### src/rtl/valid_ready_fifo.sv
// valid_ready_fifo: first-word-fall-through FIFO with valid/ready handshakes
// on both sides. Buffers WIDTH-bit results from the gate datapath so the
// downstream consumer can stall without losing data. Flags depend only on
// registered state, so there are no combinational paths through the FIFO.
module valid_ready_fifo #(
    parameter  int WIDTH = 64,
    parameter  int DEPTH = 4,
    localparam int CW    = $clog2(DEPTH + 1)
) (
    input  logic             clk,
    input  logic             rst_n,
    input  logic             flush,
    input  logic             in_valid,
    input  logic [WIDTH-1:0] in_data,
    output logic             in_ready,
    output logic             out_valid,
    output logic [WIDTH-1:0] out_data,
    input  logic             out_ready,
    output logic [CW-1:0]    count
);

    localparam int PW = (DEPTH > 1) ? $clog2(DEPTH) : 1;

    // Refuse to elaborate with a depth the pointer arithmetic cannot wrap.
    generate
        if (DEPTH < 2 || (DEPTH & (DEPTH - 1)) != 0) begin : g_bad_depth
            $error("valid_ready_fifo: DEPTH must be a power of two and >= 2");
        end
    endgenerate

    logic [WIDTH-1:0] mem_q [DEPTH];
    logic [PW-1:0]    wr_ptr_q, wr_ptr_d;
    logic [PW-1:0]    rd_ptr_q, rd_ptr_d;
    logic [CW-1:0]    count_q,  count_d;
    logic             push, pop;
    logic [DEPTH-1:0] wr_sel;

    // Flags come straight from the stored count.
    assign in_ready  = (count_q != CW'(DEPTH));
    assign out_valid = (count_q != '0);
    assign count     = count_q;
    assign out_data  = mem_q[rd_ptr_q];

    // A flush on the same edge discards any handshake.
    assign push = in_valid  && in_ready  && !flush;
    assign pop  = out_valid && out_ready && !flush;

    // One-hot write select: the entry addressed by the write pointer.
    genvar gi;
    generate
        for (gi = 0; gi < DEPTH; gi++) begin : g_wr_sel
            assign wr_sel[gi] = push && (wr_ptr_q == PW'(gi));
        end
    endgenerate

    // Next-state for pointers and occupancy.
    always_comb begin
        wr_ptr_d = wr_ptr_q;
        rd_ptr_d = rd_ptr_q;
        count_d  = count_q;
        if (flush) begin
            wr_ptr_d = '0;
            rd_ptr_d = '0;
            count_d  = '0;
        end else begin
            if (push) wr_ptr_d = wr_ptr_q + PW'(1);
            if (pop)  rd_ptr_d = rd_ptr_q + PW'(1);
            if (push && !pop)      count_d = count_q + CW'(1);
            else if (pop && !push) count_d = count_q - CW'(1);
        end
    end

    // Pointer and count registers; reset clears them immediately.
    always_ff @(posedge clk or negedge rst_n) begin
        if (!rst_n) begin
            wr_ptr_q <= '0;
            rd_ptr_q <= '0;
            count_q  <= '0;
        end else begin
            wr_ptr_q <= wr_ptr_d;
            rd_ptr_q <= rd_ptr_d;
            count_q  <= count_d;
        end
    end

    // Storage: cleared by reset so out_data reads zero afterwards; flush
    // leaves contents untouched.
    always_ff @(posedge clk or negedge rst_n) begin
        if (!rst_n) begin
            for (int i = 0; i < DEPTH; i++) mem_q[i] <= '0;
        end else begin
            for (int i = 0; i < DEPTH; i++) begin
                if (wr_sel[i]) mem_q[i] <= in_data;
            end
        end
    end

endmodule

### config.mk
export PLATFORM = ihp-sg13g2
export DESIGN_NAME = valid_ready_fifo
export DESIGN_NICKNAME = d
export VERILOG_FILES = /design/src/rtl/valid_ready_fifo.sv
export SDC_FILE = /design/constraint.sdc
export NUM_CORES = 1
export LEC_CHECK = 0
export BUFFER_PORTS_ARGS = -buffer_cell sg13g2_buf_2
export CAP_MARGIN = 25
export CORE_MARGIN = 22
export CORE_UTILIZATION = 52
export DETAILED_ROUTE_END_ITERATION = 12
export PLACE_DENSITY = 0.88
export SYNTH_ARGS = -nofsm -noshare
export SYNTH_HDL_FRONTEND = slang
export SYNTH_SLANG_ARGS = --single-unit
### constraint.sdc
create_clock -name clk -period 1.03 [get_ports clk]
set_input_delay 0.0515 -clock clk [delete_from_list [all_inputs] [get_ports clk]]
set_output_delay 0.0515 -clock clk [all_outputs]
set_load 0.02 [all_outputs]
==> results.sh, run 1 <==
export IMPL_diodes=0
export IMPL_synth_commonest_cells="263 x dfrbpq_1, 250 x mux2_1, 64 x mux4_1"
export IMPL_worstSetupStartpointType="flip-flop"
export IMPL_grt_max_degree=9
export IMPL_cts_root_buf="buf_8"
export IMPL_synth_top_area_share_pct=59.2
export IMPL_r2r_start="wr_ptr_q[0]"
export IMPL_finalPower_mw=32.8
export IMPL_final_util_pct=69.6
export IMPL_grt_pass1_wl_um=62100
export IMPL_nets=1109
export IMPL_failed_checks="setup timing"
export IMPL_leakage_nw=1130
export IMPL_critPathMaxFanout=6
export IMPL_worstHoldPathType="input pin to flip-flop"
export IMPL_synth_flop_cell="dfrbpq_1"
export IMPL_clockBufferDepth=3
export IMPL_reg2reg_slack_ns=-0.07
export IMPL_cts_tree="built"
export IMPL_post_dp_hpwl_um=27900
export IMPL_cts_num_sinks=263
export IMPL_ys_seq_area_share_pct=59.2
export IMPL_clock_skew_ns=0.0122
export IMPL_vias=7227
export IMPL_rows=53
export IMPL_layout_setup_ws_ns=-0.176
export IMPL_crit_type="flip-flop to output port"
export IMPL_power_density_mw_per_mm2=1150
export IMPL_tapcell_inserted=0
export IMPL_arrival_ns=1.15
export IMPL_slew_violations=0
export IMPL_worst_slew_pin_slew_ns=0.245
export IMPL_clkSlewWorstSetupHoldPaths_ns=0.03
export IMPL_ant_nets=0
export IMPL_cp_data_required_time_ns=0.98
export IMPL_cts_made_buffers=42
export IMPL_grt_pass1_vias=7856
export IMPL_wl_per_cell_um=41.4
export IMPL_finalHoldWorstSlack_ns=0.0310
export IMPL_muxShareOfSynthArea_pct=32.8
export IMPL_place_congestion=0.527
export IMPL_multiInputGateArea_sq_mm=0.00756
export IMPL_slew_headroom_pct=90.2
export IMPL_post_route_period_util_pct=117
export IMPL_layout_min_cycle_time_ns=1.21
export IMPL_die_y_um=249
export IMPL_status="finished, violations left"
export IMPL_setup_viol=188
export IMPL_gr_total_overflow=0
export IMPL_min_to="rd_ptr_q[1]"
export IMPL_fillers=1446
export IMPL_drtIter0Drc=346
export IMPL_die_area_sq_mm=0.0618
export IMPL_io_pins=138
export IMPL_timing_max_cap_violations=0
export IMPL_initial_core_util_pct=53.1
export IMPL_grt_use_total_pct=8.77
export IMPL_whs_path_depth=4
export IMPL_avgSynthCellArea_sq_um=32.1
export IMPL_worst_r2r_path_depth=5
export IMPL_chipWidth_um=249
export IMPL_antenna_found_initial=0
export IMPL_seq_area_sq_mm=0.0129
export IMPL_synthXorXnorAreaFrac_pct=0.133
export IMPL_synth_compound_area_share_pct=0.442
export IMPL_hp_start="out_ready"
export IMPL_drive_gt1_share_pct=31.9
export IMPL_synthSimpleGateAreaFrac_pct=1.33
export IMPL_end_kind="output port"
export IMPL_io_buffers=137
export IMPL_synth_comb_area_leader="multiplexers"
export IMPL_post_route_drc_count=0
export IMPL_synth_most_common_cell="dfrbpq_1"
export IMPL_via_per_inst=6.91
export IMPL_fanout_violations=0
export IMPL_routed_wirelength_um=43300
export IMPL_yosys_cell_types_count=28
export IMPL_core_area_sq_mm=0.0410
export IMPL_cts_max_level=3
export IMPL_yosysWarnings=1
export IMPL_synth_area_sq_mm=0.0218
export IMPL_peakVddDrop_mv=15.6
export IMPL_synth_cells=678
export IMPL_synthToLayoutAreaGrowth_pct=31.0
export IMPL_yosys_area_top_type="dfrbpq_1"
export IMPL_synth_area_top_cells="dfrbpq_1 59%, mux2_1 21%, mux4_1 11%"
export IMPL_hold_viol_final=0
export IMPL_synth_seq_cells=263
export IMPL_clk_latency_ns=0.31
export IMPL_rsz0062_at_grt="yes"
export IMPL_firstDrtPassIters=4
export IMPL_synthesis_nets=747
export IMPL_fmax_mhz=829
export IMPL_worstReg2RegEnd="mem_q[1]"
## cell usage in the layout, fill, tap and decap left out, types with 3 or more instances in the layout
master / instances
buf_1: 38
buf_16: 76
buf_2: 152
buf_4: 11
buf_8: 72
dfrbpq_1: 258
dfrbpq_2: 5
dlygate4sd3_1: 66
inv_1: 5
mux2_1: 250
mux2_2: 8
mux4_1: 64
nand2_1: 4
nand2_2: 3
nand3_1: 5
nand4_1: 3
nor2_1: 4
o21ai_1: 3
## where the power goes
| group | switching [mW] | total [mW] | internal (mW) |
|---|---|---|---|
| clock network | 3.14 | 9.40 | 6.26 |
| logic | 1.84 | 5.01 | 3.17 |
| registers | 1.04 | 18.4 | 17.3 |
## state kept, by name (all words and copies together) (netlist names)
register  cells
rd_ptr_q      2
count         3
mem_q       256
wr_ptr_q      2
## per-stage QoR
stage	TNS [ns]	setup slack (ns)	instance area, sq um	cells
floorplan	-2.04	-0.0170	21800	678
global placement	0	0.00581	23600	906
detailed placement	-0.286	-0.0289	23600	908
CTS	-8.63	-0.173	27300	1030
global route	-23.90	-0.228	28500	1046
finish	-10.77	-0.176	28500	1046
## critical path, cell delays in order, from the launching register on
cell,delay (ns)
dfrbpq_2,0.23
buf_8,0.12
buf_8,0.10
mux4_1,0.26
buf_2,0.12
## per-layer routing
metal | vias up | wire (um) | GRT usage [%]
Metal3 | 96 | 17700 | 13.2
Metal2 | 3562 | 25000 | 22.9
Metal4 | 0 | 614 | 0.106
Metal5 | - | 0 | 0
Metal1 | 3569 | - | -
## cell type report
cell class / instances / area share (%)
sequential: 263 / 45.2
inverter: 4 / 0.0763
clock inverter: 1 / 0.0191
multi-input combinational: 363 / 26.5
timing repair buffer: 366 / 21.1
clock buffer: 49 / 7.11
## logic make-up after synthesis
logic type	Yosys count
AO/OA/AOI/OAI	9
XOR/XNOR	2
buffers and inverters	52
flip-flops	263
multiplexers	322
AND/OR/NAND/NOR	30
## how the worst max path moves through the flow
stage,from,end,slack [ns],depth (start not counted)
6_report,rd_ptr_q[0],out_data[15],-0.18,4
5_1_grt,rd_ptr_q[0],out_data[15],-0.23,4
4_1_cts,rd_ptr_q[0],out_data[59],-0.17,4
3_5_place_dp,wr_ptr_q[0],mem_q[45],-0.03,5
3_3_place_gp,wr_ptr_q[0],mem_q[0],0.006,5
2_1_floorplan,count[1],mem_q[10],-0.02,7
## repair_timing
action                                  4_1_cts  5_1_grt
pin swaps                                     1        4
setup buffers                                 6       17
gates resized for setup                      49       90
hold endpoints to repair                    262        0
gates cloned                                  0        0
hold buffers                                 66        0
endpoints found under the setup margin      120      226
No activity file was read; power rests on OpenSTA's default activity.
==> inputs of run 2 (changes only) <==
- CORE_UTILIZATION: 52 -> 58
- HOLD_SLACK_MARGIN: not set -> 0.15
- PLACE_DENSITY: 0.88 -> 0.93
- clock period: 1.03 -> 1.2 ns (I/O delays scaled with it)
==> results.sh, run 2 (synthesis gave the netlist of run 1 again) <==
export IMPL_largest_register_ffs=256
export IMPL_failed_checks="setup timing"
export IMPL_post_route_period_util_pct=102
export IMPL_grt_max_degree=9
export IMPL_tns_ns=-0.0268
export IMPL_critPathMaxFanout=8
export IMPL_multiInputGateArea_sq_mm=0.00755
export IMPL_final_util_pct=71.0
export IMPL_peakVddDrop_mv=8.41
export IMPL_leakage_nw=971
export IMPL_vias=7123
export IMPL_timing_max_cap_violations=0
export IMPL_grt_use_metal3_pct=14.1
export IMPL_core_area_sq_mm=0.0373
export IMPL_place_congestion=0.552
export IMPL_fanout_violations=0
export IMPL_grt_pass1_vias=7879
export IMPL_end_kind="output port"
export IMPL_clock_skew_ns=0.00781
export IMPL_cp_data_required_time_ns=1.14
export IMPL_setup_viol=1
export IMPL_ant_nets=0
export IMPL_cts_num_sinks=263
export IMPL_drive_gt1_share_pct=28.1
export IMPL_worstSetupStartpointType="flip-flop"
export IMPL_antenna_found_initial=0
export IMPL_rsz0062_at_grt="yes"
export IMPL_initial_core_util_pct=58.4
export IMPL_final_cell_mix="262 x dfrbpq_1, 250 x mux2_1, 175 x buf_2"
export IMPL_cts_max_level=3
export IMPL_clkSlewWorstSetupHoldPaths_ns=0.02
export IMPL_tapcell_inserted=0
export IMPL_cp_common_cell="buf_8"
export IMPL_io_pins=138
export IMPL_io_buffers=137
export IMPL_slowest_delay_ns=0.29
export IMPL_layout_min_cycle_time_ns=1.23
export IMPL_cts_root_buf="buf_8"
export IMPL_synthToLayoutAreaGrowth_pct=21.6
export IMPL_die_area_sq_mm=0.0565
export IMPL_power_density_mw_per_mm2=1040
export IMPL_hold_viol_final=0
export IMPL_via_per_inst=7.01
export IMPL_worst_r2r_path_depth=6
export IMPL_layout_setup_ws_ns=-0.0268
export IMPL_grtUsagemetal2_pct=24.5
export IMPL_die_y_um=238
export IMPL_drtIter0Drc=327
export IMPL_wl_per_cell_um=40.4
export IMPL_path_cells="buf_8, buf_8, mux4_1, buf_2"
export IMPL_layout_commonest_cell="dfrbpq_1"
export IMPL_cts_tree="built"
export IMPL_grt_use_total_pct=9.39
export IMPL_worst_slew_pin_slew_ns=0.240
export IMPL_critPathSlowestCell="mux4_1"
export IMPL_firstDrtPassIters=4
export IMPL_gr_total_overflow=0
export IMPL_clk_latency_ns=0.30
export IMPL_diodes=0
export IMPL_cts_made_buffers=42
export IMPL_slew_violations=0
export IMPL_crit_type="flip-flop to output port"
export IMPL_post_route_drc_count=0
export IMPL_post_dp_hpwl_um=28300
export IMPL_top_register="mem_q"
export IMPL_clockBufferDepth=3
export IMPL_seq_area_sq_mm=0.0129
export IMPL_metal4_usage_pct=0.0918
export IMPL_worstHoldPathType="input pin to asynchronous set/reset pin"
export IMPL_fillers=1281
export IMPL_status="finished, violations left"
export IMPL_chipWidth_um=238
export IMPL_gr_max_usage_layer="Metal2"
export IMPL_arrival_ns=1.17
export IMPL_fmax_mhz=815
export IMPL_grt_pass1_wl_um=62200
export IMPL_slew_headroom_pct=90.4
export IMPL_nets=1079
export IMPL_rows=51
export IMPL_routed_wirelength_um=41100
-- run 2: cell count changes in the layout (fill, tap and decap cells not counted), sizes merged --
| cell | delta |
|---|---|
| buf | -31 |
| dlygate4sd3 | +1 |
-- run 2: area by class of cell --
type                       count  area share [%]
sequential                   263            48.7
multi-input combinational    363            28.5
timing repair buffer         336            15.0
clock buffer                  49            7.66
inverter                       4          0.0823
clock inverter                 1          0.0206
-- run 2: stage by stage --
| step | std cells | cell area (sq um) | setup WS (ns) | hold WS, ns | power [mW] |
|---|---|---|---|---|---|
| after CTS | 1015 | 26200 | -0.0411 | 0.236 | 27.5 |
| after detailed placement | 898 | 23000 | 0.0101 | 0.276 | 19.3 |
| after global placement | 897 | 23000 | 0.0836 | 0.276 | 19.1 |
| after floorplan | 678 | 21800 | 0.0660 | 0.157 | 18.0 |
| after global routing | 1016 | 26500 | -0.0845 | 0.252 | 28.4 |
| final | 1016 | 26500 | -0.0268 | 0.240 | 27.7 |
-- run 2: worst paths after layout --
check	end	slack, ns	from
worst max-delay path	out_data[41]	-0.03	rd_ptr_q[0]
worst min-delay path	mem_q[221]	0.24	rst_n
worst max register to register	mem_q[2]	0.06	count[1]
worst min register to register	mem_q[133]	0.31	mem_q[133]
max in group asynchronous	mem_q[90]	0.48	rst_n
min in group clk	mem_q[133]	0.31	mem_q[133]
-- run 2: repair_timing --
| item | CTS | global route |
|---|---|---|
| gates resized for setup | 18 | 36 |
| endpoints found under the setup margin | 61 | 134 |
| endpoints found under the hold margin | 263 | 0 |
| setup buffers | 0 | 1 |
| pin swaps | 0 | 0 |
| hold buffers | 67 | 0 |
-- run 2: critical path, delay by kind of cell (launching register included) --
kind	cells	cell delay, ns
buffers and inverters	3	0.36
multiplexers	1	0.29
flip-flops	1	0.21
-- run 2: where the power goes --
group	switching (mW)	total, mW	internal, mW
sequential	0.896	15.8	14.9
clock	2.63	8.00	5.37
combinational	1.52	3.88	2.36
total	5.04	27.7	22.6
-- run 2: metal layers --
layer | up-vias | routed length, um
Metal4 | 0 | 672
Metal5 | - | 0
Metal2 | 3513 | 23300
Metal3 | 116 | 17200
Metal1 | 3494 | -
==> inputs of run 3 (changes only) <==
--- a/config.mk
+++ b/config.mk
@@ -10,6 +10,6 @@
 export CORE_MARGIN = 22
-export CORE_UTILIZATION = 58
+export CORE_UTILIZATION = 63
 export DETAILED_ROUTE_END_ITERATION = 12
 export HOLD_SLACK_MARGIN = 0.15
-export PLACE_DENSITY = 0.93
+export PLACE_DENSITY = 0.95
 export SYNTH_ARGS = -nofsm -noshare
==> constraint.sdc (replaced) <==
create_clock -name clk -period 1.5 [get_ports clk]
set_input_delay 0 -clock clk [delete_from_list [all_inputs] [get_ports clk]]
set_output_delay 0 -clock clk [all_outputs]
set_load 0.02 [all_outputs]
==> results.sh, run 3 (synthesis gave the netlist of run 1 again) <==
export IMPL_cts_tree="built"
export IMPL_final_cell_mix="262 x dfrbpq_1, 250 x mux2_1, 173 x buf_2"
export IMPL_worstHoldPathType="input pin to flip-flop"
export IMPL_critPathMaxFanout=8
export IMPL_drive_gt1_share_pct=24.1
export IMPL_hold_viol_final=0
export IMPL_place_congestion=0.536
export IMPL_cts_num_sinks=263
export IMPL_r2r_start="count[0]"
export IMPL_vias=7184
export IMPL_end_kind="output port"
export IMPL_gr_total_overflow=0
export IMPL_core_area_sq_mm=0.0337
export IMPL_fillers=1030
export IMPL_cts_max_level=3
export IMPL_slew_headroom_pct=88.4
export IMPL_layout_min_cycle_time_ns=1.32
export IMPL_via_per_inst=7.09
export IMPL_place_area_sq_mm=0.0228
export IMPL_ant_nets=0
export IMPL_cp_data_required_time_ns=1.50
export IMPL_crit_start="rd_ptr_q[0]"
export IMPL_peakVddDrop_mv=12.2
export IMPL_worstSetupStartpointType="flip-flop"
export IMPL_cts_root_buf="buf_8"
export IMPL_drtIter0Drc=402
export IMPL_cts_made_buffers=42
export IMPL_top_register="mem_q"
export IMPL_timing_max_cap_violations=0
export IMPL_leakage_nw=763
export IMPL_grt_use_total_pct=10.5
export IMPL_post_route_period_util_pct=88.3
export IMPL_hp_start="in_data[6]"
export IMPL_die_area_sq_mm=0.0528
export IMPL_clk_latency_ns=0.30
export IMPL_fanout_violations=0
export IMPL_io_buffers=137
export IMPL_post_dp_hpwl_um=28900
export IMPL_post_route_drc_count=0
export IMPL_largest_register_ffs=256
export IMPL_setup_viol=0
export IMPL_layout_commonest_cell="dfrbpq_1"
export IMPL_worst_slew_pin_slew_ns=0.292
export IMPL_rows=48
export IMPL_diodes=0
export IMPL_grt_pass1_wl_um=63200
export IMPL_slew_violations=0
export IMPL_grt_max_degree=9
export IMPL_fin_area_sq_mm=0.0259
export IMPL_clkSlewWorstSetupHoldPaths_ns=0.03
export IMPL_seq_area_sq_mm=0.0129
export IMPL_wl_per_cell_um=41.6
export IMPL_status="finished, final reports clean"
export IMPL_crit_type="flip-flop to output port"
export IMPL_die_y_um=230
export IMPL_power_density_mw_per_mm2=853
export IMPL_tapcell_inserted=0
export IMPL_fmax_mhz=755
export IMPL_clockBufferDepth=3
export IMPL_tns_ns=0
export IMPL_multiInputGateArea_sq_mm=0.00755
export IMPL_arrival_ns=1.32
export IMPL_nets=1076
export IMPL_routed_wirelength_um=42200
export IMPL_grt_pass1_vias=7849
export IMPL_rsz0062_at_grt="no"
export IMPL_io_pins=138
export IMPL_finalPower_mw=22.1
export IMPL_firstDrtPassIters=4
export IMPL_initial_core_util_pct=64.6
export IMPL_synthToLayoutAreaGrowth_pct=19.0
export IMPL_clock_skew_ns=0.00740
export IMPL_chipWidth_um=230
export IMPL_antenna_found_initial=0
## run 3: cell types whose count changed in the layout (fill, tap and decap cells not counted)
cell,delta
buf_1,+38
buf_8,-19
buf_4,-18
buf_16,-3
buf_2,-2
dlygate4sd3_1,+1
## run 3: timing repair
item,in CTS,in global routing
setup endpoints to repair,0,2
resized for setup,0,1
setup buffers,0,0
hold endpoints to repair,274,0
hold buffers,68,0
## run 3: routing by layer
layer   wire length (um)  vias to the layer above  global-route usage (%)
Metal2             24400                     3556                    28.4
Metal3             16900                      131                    15.0
Metal4               848                        2                   0.270
Metal1                 -                     3495                       -
Metal5                 7                        -                       0
## run 3: path summary, 6_finish.rpt
kind | end | slack, ns | cells after the start
max reg2reg | mem_q[16] | 0.20 | 6
max in group asynchronous | mem_q[80] | 0.51 | 5
min reg2reg | mem_q[236] | 0.32 | 1
min | mem_q[198] | 0.29 | 3
max | out_data[54] | 0.18 | 4
min in group asynchronous | mem_q[93] | 0.33 | 2
## run 3: power breakdown
part	switching, mW	total (mW)	internal [mW]
clock	2.12	6.41	4.30
combinational	1.22	3.01	1.79
sequential	0.754	12.7	11.9
## run 3: critical path, cell delays in order, from the launching register on
cell and delay, ns:
dfrbpq_2 0.26, buf_8 0.14, buf_1 0.20, mux4_1 0.30, buf_2 0.12
## run 3: stage by stage
step / hold slack, ns / worst slack (ns) / std cells / util (%)
finish: 0.293 / 0.175 / 1013 / 76.8
floorplan: 0.0970 / 0.366 / 678 / -
global route: 0.259 / 0.0589 / 1013 / 76.8
CTS: 0.260 / 0.0643 / 1013 / 76.8
global placement: 0.215 / 0.323 / 895 / 67.5
detailed placement: 0.219 / 0.249 / 895 / 67.5
## run 3: cell type report
class	count	share of cell area [%]
inverters	4	0.0841
flip-flops and latches	263	49.8
clock buffers	49	7.83
multi-input cells	363	29.1
repair buffers	333	13.2
clock inverters	1	0.0210
